<file path="config.mk">
export PLATFORM = asap7
export DESIGN_NAME = calc_zbuf_flat
export DESIGN_NICKNAME = d
export VERILOG_FILES = /design/src/rtl/calc_zbuf_if.sv /design/src/rtl/calc_zbuf.sv /design/src/flat_wrapper.sv
export SDC_FILE = /design/constraint.sdc
export NUM_CORES = 1
export LEC_CHECK = 0
export BUFFER_PORTS_ARGS = -buffer_cell BUFx2_ASAP7_75t_R
export CORE_ASPECT_RATIO = 1.75
export CORE_MARGIN = 2
export CORE_UTILIZATION = 50
export CORNER = WC
export CTS_CLUSTER_SIZE = 20
export DETAILED_ROUTE_END_ITERATION = 8
export GPL_ROUTABILITY_DRIVEN = 0
export GPL_TIMING_DRIVEN = 0
export HOLD_SLACK_MARGIN = 12.0
export PLACE_DENSITY = 0.67
export SLEW_MARGIN = 20
export SYNTH_ARGS = -nofsm -noshare
export SYNTH_HDL_FRONTEND = slang
export SYNTH_SLANG_ARGS = --single-unit
</file>
<file path="constraint.sdc">
# times in ps, capacitances in fF
create_clock -name clk -period 590 [get_ports clk]
set_clock_uncertainty 20 [all_clocks]
set_input_delay 59 -clock clk [delete_from_list [all_inputs] [get_ports clk]]
set_output_delay 59 -clock clk [all_outputs]
set_load 2 [all_outputs]
</file>
<file path="src/rtl/calc_zbuf_if.sv">
// Signal bundle between the calc result stream and its downstream consumer.
// Handshakes: calc pushes Z with pushZ and cannot be stalled. Zo is taken on
// every rising edge where pushZo is high and stopZo is low.
interface calc_zbuf_if #(
    parameter int W     = 32,
    parameter int DEPTH = 8
);
    localparam int CW = $clog2(DEPTH + 1);

    logic [W-1:0]  Z;
    logic          pushZ;
    logic [W-1:0]  Zo;
    logic          pushZo;
    logic          stopZo;
    logic [CW-1:0] count;
    logic          full;
    logic          ovf;

    modport master (
        output Z, pushZ, stopZo,
        input  Zo, pushZo, count, full, ovf
    );

    modport slave (
        input  Z, pushZ, stopZo,
        output Zo, pushZo, count, full, ovf
    );
endinterface

</file>
<file path="src/rtl/calc_zbuf.sv">
// Elastic output buffer for calc results. Every push is accepted into a FIFO;
// pushes that arrive while the FIFO is full and stalled are dropped and flagged in ovf.
module calc_zbuf #(
    parameter int W     = 32,
    parameter int DEPTH = 8
) (
    input logic        clk,
    input logic        rst,
    calc_zbuf_if.slave zb
);
    localparam int AW = $clog2(DEPTH);
    localparam int CW = $clog2(DEPTH + 1);

    logic [W-1:0]  mem [DEPTH];
    logic [AW-1:0] wp;
    logic [AW-1:0] rp;
    logic [CW-1:0] cnt;
    logic          ovf_q;

    logic is_full;
    logic pop;
    logic wr;
    logic drop;

    assign is_full = (cnt == CW'(DEPTH));
    assign pop     = (cnt != '0) && !zb.stopZo;
    // A pop frees the head slot on the same edge, so a full FIFO can still accept.
    assign wr      = zb.pushZ && (!is_full || pop);
    assign drop    = zb.pushZ && is_full && !pop;

    always_ff @(posedge clk or negedge rst) begin
        if (!rst) begin
            wp    <= '0;
            rp    <= '0;
            cnt   <= '0;
            ovf_q <= 1'b0;
        end else begin
            if (wr)
                wp <= wp + AW'(1);
            if (pop)
                rp <= rp + AW'(1);
            if (wr && !pop)
                cnt <= cnt + CW'(1);
            else if (pop && !wr)
                cnt <= cnt - CW'(1);
            if (drop)
                ovf_q <= 1'b1;
        end
    end

    // Storage is deliberately not reset; Zo is meaningless while pushZo is low.
    always_ff @(posedge clk) begin
        if (wr)
            mem[wp] <= zb.Z;
    end

    assign zb.Zo     = mem[rp];
    assign zb.pushZo = (cnt != '0);
    assign zb.count  = cnt;
    assign zb.full   = is_full;
    assign zb.ovf    = ovf_q;
endmodule

</file>
<file path="src/flat_wrapper.sv">
// flat-port wrapper written by rule: the top's interface ports become plain ports
module calc_zbuf_flat 
#(
    parameter int W     = 32,
    parameter int DEPTH = 8
)
  (clk, rst, zb_Z, zb_pushZ, zb_stopZo, zb_Zo, zb_pushZo, zb_count, zb_full, zb_ovf);
  calc_zbuf_if #(.W(W), .DEPTH(DEPTH)) zb_i ();
  input logic clk;
  input logic rst;
  input wire logic [$bits(zb_i.Z)-1:0] zb_Z;
  input wire logic [$bits(zb_i.pushZ)-1:0] zb_pushZ;
  input wire logic [$bits(zb_i.stopZo)-1:0] zb_stopZo;
  output wire logic [$bits(zb_i.Zo)-1:0] zb_Zo;
  output wire logic [$bits(zb_i.pushZo)-1:0] zb_pushZo;
  output wire logic [$bits(zb_i.count)-1:0] zb_count;
  output wire logic [$bits(zb_i.full)-1:0] zb_full;
  output wire logic [$bits(zb_i.ovf)-1:0] zb_ovf;
  assign zb_i.Z = zb_Z;
  assign zb_i.pushZ = zb_pushZ;
  assign zb_i.stopZo = zb_stopZo;
  assign zb_Zo = zb_i.Zo;
  assign zb_pushZo = zb_i.pushZo;
  assign zb_count = zb_i.count;
  assign zb_full = zb_i.full;
  assign zb_ovf = zb_i.ovf;
  calc_zbuf #(.W(W), .DEPTH(DEPTH)) u_core (.clk(clk), .rst(rst), .zb(zb_i));
endmodule
</file>
==> flow_metrics.env, run 1 <==
export IMPL_fin_cells=1902
export IMPL_grtUsagem4=0.0165
export IMPL_cpMaxStageDelayCell="DFFASRHQNx1"
export IMPL_viasPerCell=7.56
export IMPL_place_hpwl_mm=3.46
export IMPL_grt_busiest_layer="M3"
export IMPL_powerDensity_nw_per_um2=11600
export IMPL_cts_sinks=267
export IMPL_setup_tns_ps=-137
export IMPL_outcome="finished with violations"
export IMPL_drive_gt1_frac=0.350
export IMPL_vias=14400
export IMPL_power_leakage_nw=2690
export IMPL_fin_area_sq_um=220
export IMPL_rr_endpoint="u_core.zb.count[1]$_DFFE_PN0P_"
export IMPL_crit_family="buffers and inverters"
export IMPL_cts_root_buf="BUFx8"
export IMPL_portBuffers=72
export IMPL_r2r_start="u_core.zb.count[1]$_DFFE_PN0P_"
export IMPL_combPwrFrac=0.525
export IMPL_reg2reg_slack_ps=24
export IMPL_seq_area_frac_synth=0.414
export IMPL_peakVddDrop_mv=4.55
export IMPL_grt_max_degree=22
export IMPL_grt_pass1_vias=13100
export IMPL_first_pass_iters=4
export IMPL_slowest_delay_ps=96
export IMPL_clock_latency_ps=122
export IMPL_critPathKind="flop to primary output"
export IMPL_layout_setup_ws_ps=-10.9
export IMPL_pwr_share_seq=0.360
export IMPL_clockPowerShare=0.115
export IMPL_power_internal_mw=1.68
export IMPL_p_sw_mw=0.865
export IMPL_netlist_area_sq_um=190
export IMPL_dp_cells=1777
export IMPL_path_buf_inv=3
export IMPL_post_route_util=0.583
export IMPL_grt_pass1_wl_mm=7.58
export IMPL_synth_cells=1505
export IMPL_crit_fanout=10
export IMPL_max_cap_violations=0
export IMPL_reg2reg_depth=8
export IMPL_rsz0062_at_grt="true"
export IMPL_io_pins=75
export IMPL_worstMarginPinSlew_ps=110
export IMPL_yosysWarnings=1
export IMPL_htreeDepth=1
export IMPL_die_y_microns=29.8
export IMPL_min_path_cells=4
export IMPL_nets=1748
export IMPL_die_area_sq_um=559
export IMPL_violations="setup timing"
export IMPL_drc=0
export IMPL_grt_overflow=0
export IMPL_core_area_sq_um=377
export IMPL_cts_tree="done"
export IMPL_critPathRequiredTime_ps=511
export IMPL_area_growth_synth_to_final_pct=15.4
export IMPL_start_util=0.505
export IMPL_period_minus_slack_ps=601
export IMPL_hold_end="u_core.zb.count[0]$_DFFE_PN0P_"
export IMPL_end_kind="primary output"
export IMPL_drt_iter0_drc=276
export IMPL_hold_class="input port to flop"
export IMPL_wl_per_cell_microns=2.71
export IMPL_cts_buffers=17
export IMPL_rows=95
export IMPL_routed_wl_mm=5.16
export IMPL_dpl_cell_area_sq_um=202
export IMPL_total_power_mw=2.55
export IMPL_maxSlewViolCount=0
export IMPL_num_antenna_cells=0
export IMPL_hold_ws_ps=18.8
export IMPL_setup_violations_final=27
export IMPL_start_kind="flop"
export IMPL_post_place_ws_ps=-3.63
export IMPL_grt_use_m2=0.224
export IMPL_clock_fmax_mhz=1660
export IMPL_ys_ff_latch=267
export IMPL_arrival_ps=522
export IMPL_hold_start="zb_pushZ"
export IMPL_cts_path_max_buffers=3
export IMPL_fin_crit_sh=1.02
export IMPL_grtUsagem3=0.255
export IMPL_hold_viol_final=0
export IMPL_relSlewSlack=0.658
export IMPL_path_cells="BUFx6f -> BUFx3 -> NAND2x1 -> OA211x2 -> AO21x1 -> OA21x2 -> BUFx2"
export IMPL_avgSynthCellArea_sq_um=0.127
export IMPL_netSwitchingFraction=0.339
export IMPL_die_w_microns=18.8
export IMPL_worst_setup_hold_path_clk_slew_ps=24
export IMPL_ant_nets=0
export IMPL_ys_types=33
export IMPL_grt_total_usage=0.108
worst reg2reg max path: cells and delay by family, from the launching register on:
kind	cells	stage delay, ps
AOI/OAI and AO/OA	2	93
adders and majority gates	1	94
buffers and inverters	1	30
DFF	1	126
and+or+nand+nor	4	199
per-layer routing:
| layer | routed length [microns] | vias to the layer above |
|---|---|---|
| M1 | - | 5464 |
| M2 | 1770 | 8014 |
| M3 | 2840 | 802 |
| M4 | 405 | 92 |
| M5 | 135 | 0 |
| M6 | 0 | 0 |
| M7 | 0 | - |
power groups by stage:
| stage | clock [mW] | sequential, mW | combinational (mW) |
|---|---|---|---|
| floorplan | 0 | 0.921 | 0.980 |
| global placement | 0 | 0.930 | 1.19 |
| detailed placement | 0 | 0.933 | 1.20 |
| CTS | 0.293 | 0.919 | 1.29 |
| global route | 0.304 | 0.930 | 1.39 |
| finish | 0.293 | 0.919 | 1.34 |
what timing repair did:
action / CTS / global route
setup buffers: 1 / 0
hold buffers: 102 / 0
endpoints found under the setup margin: 33 / 32
pin swaps: 1 / 1
endpoints found under the hold margin: 271 / 0
gates resized for setup: 98 / 38
cloned: 1 / 1
worst max-delay path by stage:
stage	slack, ps	to	startpoint	cells after the start
floorplan	43	u_core.zb.count[1]$_DFFE_PN0P_	u_core.zb.count[1]$_DFFE_PN0P_	8
global placement	10	u_core.zb.count[1]$_DFFE_PN0P_	u_core.zb.count[1]$_DFFE_PN0P_	8
detailed placement	-4	u_core.zb.count[1]$_DFFE_PN0P_	u_core.zb.count[1]$_DFFE_PN0P_	8
CTS	-8	zb_Zo[16]	u_core.rp[0]$_DFFE_PN0P_	8
global route	-22	zb_Zo[0]	u_core.rp[0]$_DFFE_PN0P_	7
finish	-11	zb_Zo[0]	u_core.rp[0]$_DFFE_PN0P_	7
cell families after synthesis:
| kind of cell | share of synthesized area |
|---|---|
| simple gates | 0.187 |
| flops | 0.414 |
| fa+ha+maj | 0.00107 |
| compound gates | 0.278 |
| xor+xnor | 0.00505 |
| buf+inv | 0.115 |
| other cells | 0.000230 |
final cells by class:
type                       count  area, sq um
clock buffer                  19         5.16
tap                          190         5.54
clock inverter                 1        0.350
fill                        2121          157
timing repair buffer         177         14.7
sequential                   267         78.8
inverter                     175         7.67
tie                           11        0.481
buffer                       133         17.3
multi-input combinational    929         89.8
flip-flops by register name, indices dropped and copies added, names as in the netlist:
name / cells
u_core.zb.ovf: 1
u_core.wp: 3
u_core.mem: 256
u_core.rp: 3
u_core.zb.count: 4
layout by cell type, fill, tap and decap left out, types with 6 or more instances in the layout:
cell,Yosys,layout
AND4x1,9,9
AO21x2,120,120
INVx1,174,174
TIEHIx1,1,11
OR3x1,39,39
BUFx12f,20,31
DFFASRHQNx1,11,11
OA211x2,97,97
AOI21x1,64,64
NAND2x1,106,104
DFFHQNx1,256,256
AO21x1,201,201
BUFx3,23,22
AND3x1,167,167
NOR2x1,67,67
BUFx16f,0,14
BUFx6f,4,39
BUFx4f,3,9
BUFx2,83,211
OA21x2,33,33
AND2x2,6,6
XNOR2x2,6,6
cell usage after synthesis (all sizes together):
master     instances  area, sq um
DFFHQN           256         74.6
OR3               39         3.41
OA31               2        0.437
OR2                1       0.0875
OA21              33         3.37
NAND3              1        0.292
FA                 1        0.204
OR5                1        0.117
AOI22              1        0.146
AO21             321         29.8
INV              175         7.67
BUF              133         14.2
TIEHI              1       0.0437
AND3             167         14.6
XNOR2              6        0.962
OAI21              2        0.233
OR4                1        0.102
AND4              10         1.04
AO221              1        0.146
AOI21             64         7.46
NOR2              67         5.86
DFFASRHQN         11         4.17
NAND2            106         9.27
AND2               6        0.525
AND5               2        0.233
OA211             97         11.3
No activity file was read; power rests on OpenSTA's default activity.
==> run 2: changes to the inputs <==
Settings changed: BUFFER_PORTS_ARGS -buffer_cell BUFx2_ASAP7_75t_R to unset, DONT_BUFFER_PORTS set to 1, PLACE_DENSITY 0.67 to 0.79.
==> run 2 against run 1 <==
Compared with the run above: the run now ends clean; hold slack got worse by 5.1 ps; critical path depth unchanged; cell count fell by 0.74%; sequential share of layout area rose by 0.83 points; sequential cell count did not move; fmax grew 3.6%; power down 5.2%; critical endpoint is now zb_Zo[31]; largest cell class unchanged; largest power group unchanged.
==> flow_metrics.env, run 2 (synthesis results as in run 1) <==
export IMPL_htreeDepth=1
export IMPL_num_antenna_cells=0
export IMPL_grtUsagem4=0.0184
export IMPL_setup_violations_final=0
export IMPL_cp_startpoint="u_core.rp[0]$_DFFE_PN0P_"
export IMPL_period_minus_slack_ps=580
export IMPL_clock_latency_ps=119
export IMPL_end_kind="primary output"
export IMPL_powerDensity_nw_per_um2=11300
export IMPL_crit_fanout=10
export IMPL_wl_per_cell_microns=2.62
export IMPL_portBuffers=0
export IMPL_grt_total_usage=0.104
export IMPL_rr_endpoint="u_core.zb.count[1]$_DFFE_PN0P_"
export IMPL_worstMarginPinSlew_ps=111
export IMPL_arrival_ps=501
export IMPL_cts_path_max_buffers=3
export IMPL_hold_ws_ps=13.6
export IMPL_largest_register_ffs=256
export IMPL_io_pins=75
export IMPL_peakVddDrop_mv=3.74
export IMPL_rsz0062_at_grt="true"
export IMPL_largest_register="u_core.mem"
export IMPL_reg2reg_depth=8
export IMPL_die_y_microns=29.8
export IMPL_rows=95
export IMPL_cts_buffers=17
export IMPL_start_util=0.505
export IMPL_power_leakage_nw=2580
export IMPL_die_area_sq_um=559
export IMPL_grt_overflow=0
export IMPL_nets=1734
export IMPL_drt_iter0_drc=332
export IMPL_relSlewSlack=0.654
export IMPL_setup_tns_ps=0
export IMPL_drive_gt1_frac=0.344
export IMPL_mostFrequentLayoutCell="DFFHQNx1"
export IMPL_grt_pass1_wl_mm=7.35
export IMPL_max_cap_violations=0
export IMPL_drc=0
export IMPL_hold_viol_final=0
export IMPL_worst_setup_hold_path_clk_slew_ps=22
export IMPL_place_hpwl_mm=3.40
export IMPL_first_pass_iters=4
export IMPL_cts_root_buf="BUFx8"
export IMPL_reg2reg_slack_ps=28
export IMPL_maxSlewViolCount=0
export IMPL_post_place_ws_ps=-6.31
export IMPL_dp_cells=1705
export IMPL_fin_crit_sh=0.984
export IMPL_ant_nets=0
export IMPL_routed_wl_mm=4.95
export IMPL_grt_max_degree=22
export IMPL_layout_setup_ws_ps=9.70
export IMPL_grt_busiest_layer="M3"
export IMPL_setup_worst_path_end="zb_Zo[31]"
export IMPL_area_growth_synth_to_final_pct=12.8
export IMPL_fin_cells=1888
export IMPL_viasPerCell=7.65
export IMPL_r2r_start="u_core.zb.count[1]$_DFFE_PN0P_"
export IMPL_grtUsagem3=0.252
export IMPL_critPathKind="flop to primary output"
export IMPL_grt_pass1_vias=13200
export IMPL_start_kind="flop"
export IMPL_clock_fmax_mhz=1720
export IMPL_cts_sinks=267
export IMPL_core_area_sq_um=377
export IMPL_outcome="finished, final reports clean"
export IMPL_cts_tree="done"
export IMPL_layout_common_cells="DFFHQNx1, BUFx2, AO21x1"
export IMPL_total_power_mw=2.42
export IMPL_grt_use_m2=0.200
export IMPL_hold_class="input port to async pin"
export IMPL_die_w_microns=18.8
export IMPL_critPathRequiredTime_ps=511
export IMPL_vias=14500
-- run 2: cell types whose count changed in the layout (fill, tap and decap cells not counted), sizes merged --
| cell | previous run | this run |
|---|---|---|
| BUF | 329 | 315 |
-- run 2: cell type report --
cell class / instances / area (sq um)
fillers: 1986 / 162
multi-input cells: 929 / 89.7
flip-flops and latches: 267 / 78.8
plain buffers: 133 / 15.3
repair buffers: 163 / 11.9
inverters: 175 / 7.67
well taps: 190 / 5.54
clock buffers: 19 / 5.16
tie cells: 11 / 0.481
clock inverters: 1 / 0.350
-- run 2: stage by stage --
stage | util | area (sq um)
2_1_floorplan | - | 191
3_3_place_gp | 0.521 | 196
3_5_place_dp | 0.521 | 196
4_1_cts | 0.568 | 214
5_1_grt | 0.570 | 215
6_report | 0.570 | 215
-- run 2: critical path, stage by stage (launching register included) --
cell	delay, ps
DFFASRHQNx1	89
BUFx3	44
BUFx6f	40
BUFx6f	42
NAND2x1	17
OA211x2	55
OR3x1	51
OA21x2	37
-- run 2: routing by layer --
layer  vias to the layer above  wire (microns)
M7                           -               0
M6                           0               0
M5                           2             154
M4                         127             423
M3                         923            2810
M2                        7963            1560
M1                        5436               -
-- run 2: power breakdown --
part	switching, mW	internal, mW	leakage [nW]
clock network	0.144	0.145	114
logic	0.576	0.632	1670
registers	0.117	0.802	791
-- run 2: how the worst min path moves through the flow --
stage	cells after the start	startpoint	slack, ps	endpoint
5_1_grt	5	rst	13	u_core.rp[0]$_DFFE_PN0P_
6_report	5	rst	14	u_core.rp[1]$_DFFE_PN0P_
2_1_floorplan	0	rst	11	u_core.rp[0]$_DFFE_PN0P_
3_5_place_dp	0	rst	11	u_core.zb.ovf$_DFFE_PN0P_
3_3_place_gp	0	rst	11	u_core.zb.ovf$_DFFE_PN0P_
4_1_cts	4	zb_Z[5]	12	u_core.mem[3][5]$_DFFE_PP_
-- run 2: what timing repair did --
item,4_1_cts,5_1_grt
gates resized for setup,22,23
setup buffers,1,0
endpoints found under the setup margin,33,32
hold buffers,160,2
hold endpoints to repair,272,7
pin swaps,1,0
==> run 3: changes to the inputs <==
Settings changed: CAP_MARGIN set to 5, CORE_ASPECT_RATIO 1.75 to 1.5.
==> run 3 against run 2 <==
Compared with the run above: sequential power barely moved; sequential cell count stayed put; worst setup slack gained 2.4 ps; via count fell by 0.60%; hold slack gained 0.68 ps; critical path type unchanged; cell area decreased by 0.16%; non-clock buffer count grew 1; fmax increased by 0.41%; global-route usage fell by 0.20 points; core utilization rose by 0.49 points; cell count is 0.79% lower.
==> flow_metrics.env, run 3 (synthesis results as in run 1) <==
export IMPL_end_kind="primary output"
export IMPL_first_pass_iters=4
export IMPL_cts_root_buf="BUFx8"
export IMPL_rsz0062_at_grt="false"
export IMPL_hold_end="u_core.mem[4][7]$_DFFE_PP_"
export IMPL_rr_endpoint="u_core.zb.count[1]$_DFFE_PN0P_"
export IMPL_multiInputGateArea_sq_um=89.7
export IMPL_grt_overflow=0
export IMPL_die_area_sq_um=556
export IMPL_nets=1735
export IMPL_grt_pass1_vias=12900
export IMPL_cts_tree="done"
export IMPL_power_leakage_nw=2580
export IMPL_cts_path_max_buffers=3
export IMPL_cts_sinks=267
export IMPL_hold_viol_final=0
export IMPL_outcome="finished, final reports clean"
export IMPL_routed_wl_mm=4.82
export IMPL_htreeDepth=1
export IMPL_die_y_microns=27.9
export IMPL_grt_max_degree=22
export IMPL_critPathRequiredTime_ps=511
export IMPL_num_antenna_cells=0
export IMPL_portBuffers=0
export IMPL_grt_total_usage=0.102
export IMPL_clock_latency_ps=122
export IMPL_regArea_sq_um=78.8
export IMPL_crit_fanout=10
export IMPL_reg2reg_slack_ps=21
export IMPL_worstMarginPinSlew_ps=110
export IMPL_cts_buffers=17
export IMPL_period_minus_slack_ps=578
export IMPL_mostFrequentLayoutCell="DFFHQNx1"
export IMPL_drive_gt1_frac=0.344
export IMPL_drc=0
export IMPL_relSlewSlack=0.656
export IMPL_fillerInstances=1932
export IMPL_hold_class="input port to flop"
export IMPL_arrival_ps=499
export IMPL_start_util=0.511
export IMPL_dp_cells=1689
export IMPL_die_w_microns=19.9
export IMPL_area_growth_synth_to_final_pct=12.6
export IMPL_maxSlewViolCount=0
export IMPL_io_pins=75
export IMPL_reg2reg_depth=8
export IMPL_start_kind="flop"
export IMPL_rows=87
export IMPL_critPathKind="flop to primary output"
export IMPL_r2r_start="u_core.zb.count[1]$_DFFE_PN0P_"
export IMPL_viasPerCell=7.67
export IMPL_core_area_sq_um=373
export IMPL_min_path_cells=4
export IMPL_hold_start="zb_Z[7]"
export IMPL_wl_per_cell_microns=2.57
export IMPL_grt_pass1_wl_mm=7.16
export IMPL_fin_area_sq_um=215
export IMPL_fin_crit_sh=0.980
export IMPL_largest_register="u_core.mem"
export IMPL_place_hpwl_mm=3.26
export IMPL_setup_violations_final=0
export IMPL_ant_nets=0
export IMPL_powerDensity_nw_per_um2=11300
export IMPL_max_cap_violations=0
export IMPL_largest_register_ffs=256
export IMPL_dpl_cell_area_sq_um=196
export IMPL_vias=14400
export IMPL_fin_cells=1873
export IMPL_clock_fmax_mhz=1730
export IMPL_worst_setup_hold_path_clk_slew_ps=22
export IMPL_drt_iter0_drc=390
export IMPL_layout_common_cells="DFFHQNx1, BUFx2, AO21x1"
export IMPL_peakVddDrop_mv=4.18
==> run 3: changes by cell type in the layout (fill, tap and decap cells not counted) <==
cell and delta:
BUFx4f +2, CKINVDCx10 -1, BUFx6f -1, INVx11 +1, BUFx12f +1, BUFx3 -4, INVx8 +1, BUFx2 +2
==> run 3: timing repair <==
item | in CTS | in global routing
resized for setup | 28 | 17
pin swaps | 1 | 0
endpoints found under the hold margin | 272 | 0
hold buffers | 163 | 0
endpoints found under the setup margin | 33 | 32
setup buffers | 1 | 0
==> run 3: critical path: stages, from the launching register on <==
cell and delay [ps]:
DFFASRHQNx1 100, BUFx6f 42, BUFx6f 40, BUFx4f 44, OA211x2 53, OR3x1 50
OA21x2 38
==> run 3: final cells by class <==
cell class | instances | share of cell area
clock inverters | 2 | 0.00156
flip-flops and latches | 267 | 0.367
clock buffers | 18 | 0.0237
plain buffers | 133 | 0.0719
well taps | 174 | 0.0237
repair buffers | 164 | 0.0558
tie cells | 11 | 0.00224
inverters | 175 | 0.0358
multi-input cells | 929 | 0.418
==> run 3: how the worst max path moves through the flow <==
stage | from | endpoint | depth (start not counted)
after floorplan | u_core.zb.count[1]$_DFFE_PN0P_ | u_core.zb.count[1]$_DFFE_PN0P_ | 8
after global placement | u_core.zb.count[1]$_DFFE_PN0P_ | u_core.zb.count[1]$_DFFE_PN0P_ | 8
after detailed placement | u_core.zb.count[1]$_DFFE_PN0P_ | u_core.zb.count[1]$_DFFE_PN0P_ | 8
after CTS | u_core.rp[0]$_DFFE_PN0P_ | zb_Zo[16] | 7
after global routing | u_core.rp[1]$_DFFE_PN0P_ | zb_Zo[0] | 6
final | u_core.rp[0]$_DFFE_PN0P_ | zb_Zo[31] | 6
==> run 3: metal layers <==
| layer | wire, microns | GRT usage |
|---|---|---|
| M4 | 529 | 0.0231 |
| M2 | 1560 | 0.212 |
| M5 | 127 | 0.0200 |
| M7 | 0 | 0 |
| M6 | 0 | 0 |
| M3 | 2600 | 0.233 |
==> run 3: per-stage QoR <==
stage	utilization	setup slack, ps	setup TNS [ps]	hold WS, ps	total power [mW]
after global placement	0.525	5.39	0	11.4	2.04
after CTS	0.574	-3.66	-12.1	12.9	2.40
after global routing	0.575	1.54	0	13.0	2.49
after floorplan	-	42.5	0	10.8	1.90
after detailed placement	0.525	-6.87	-6.87	11.5	2.06
final	0.575	12.1	0	14.3	2.42
==> run 3: power by group <==
group / internal (mW) / switching (mW)
logic: 0.634 / 0.572
registers: 0.802 / 0.116
clock network: 0.145 / 0.146
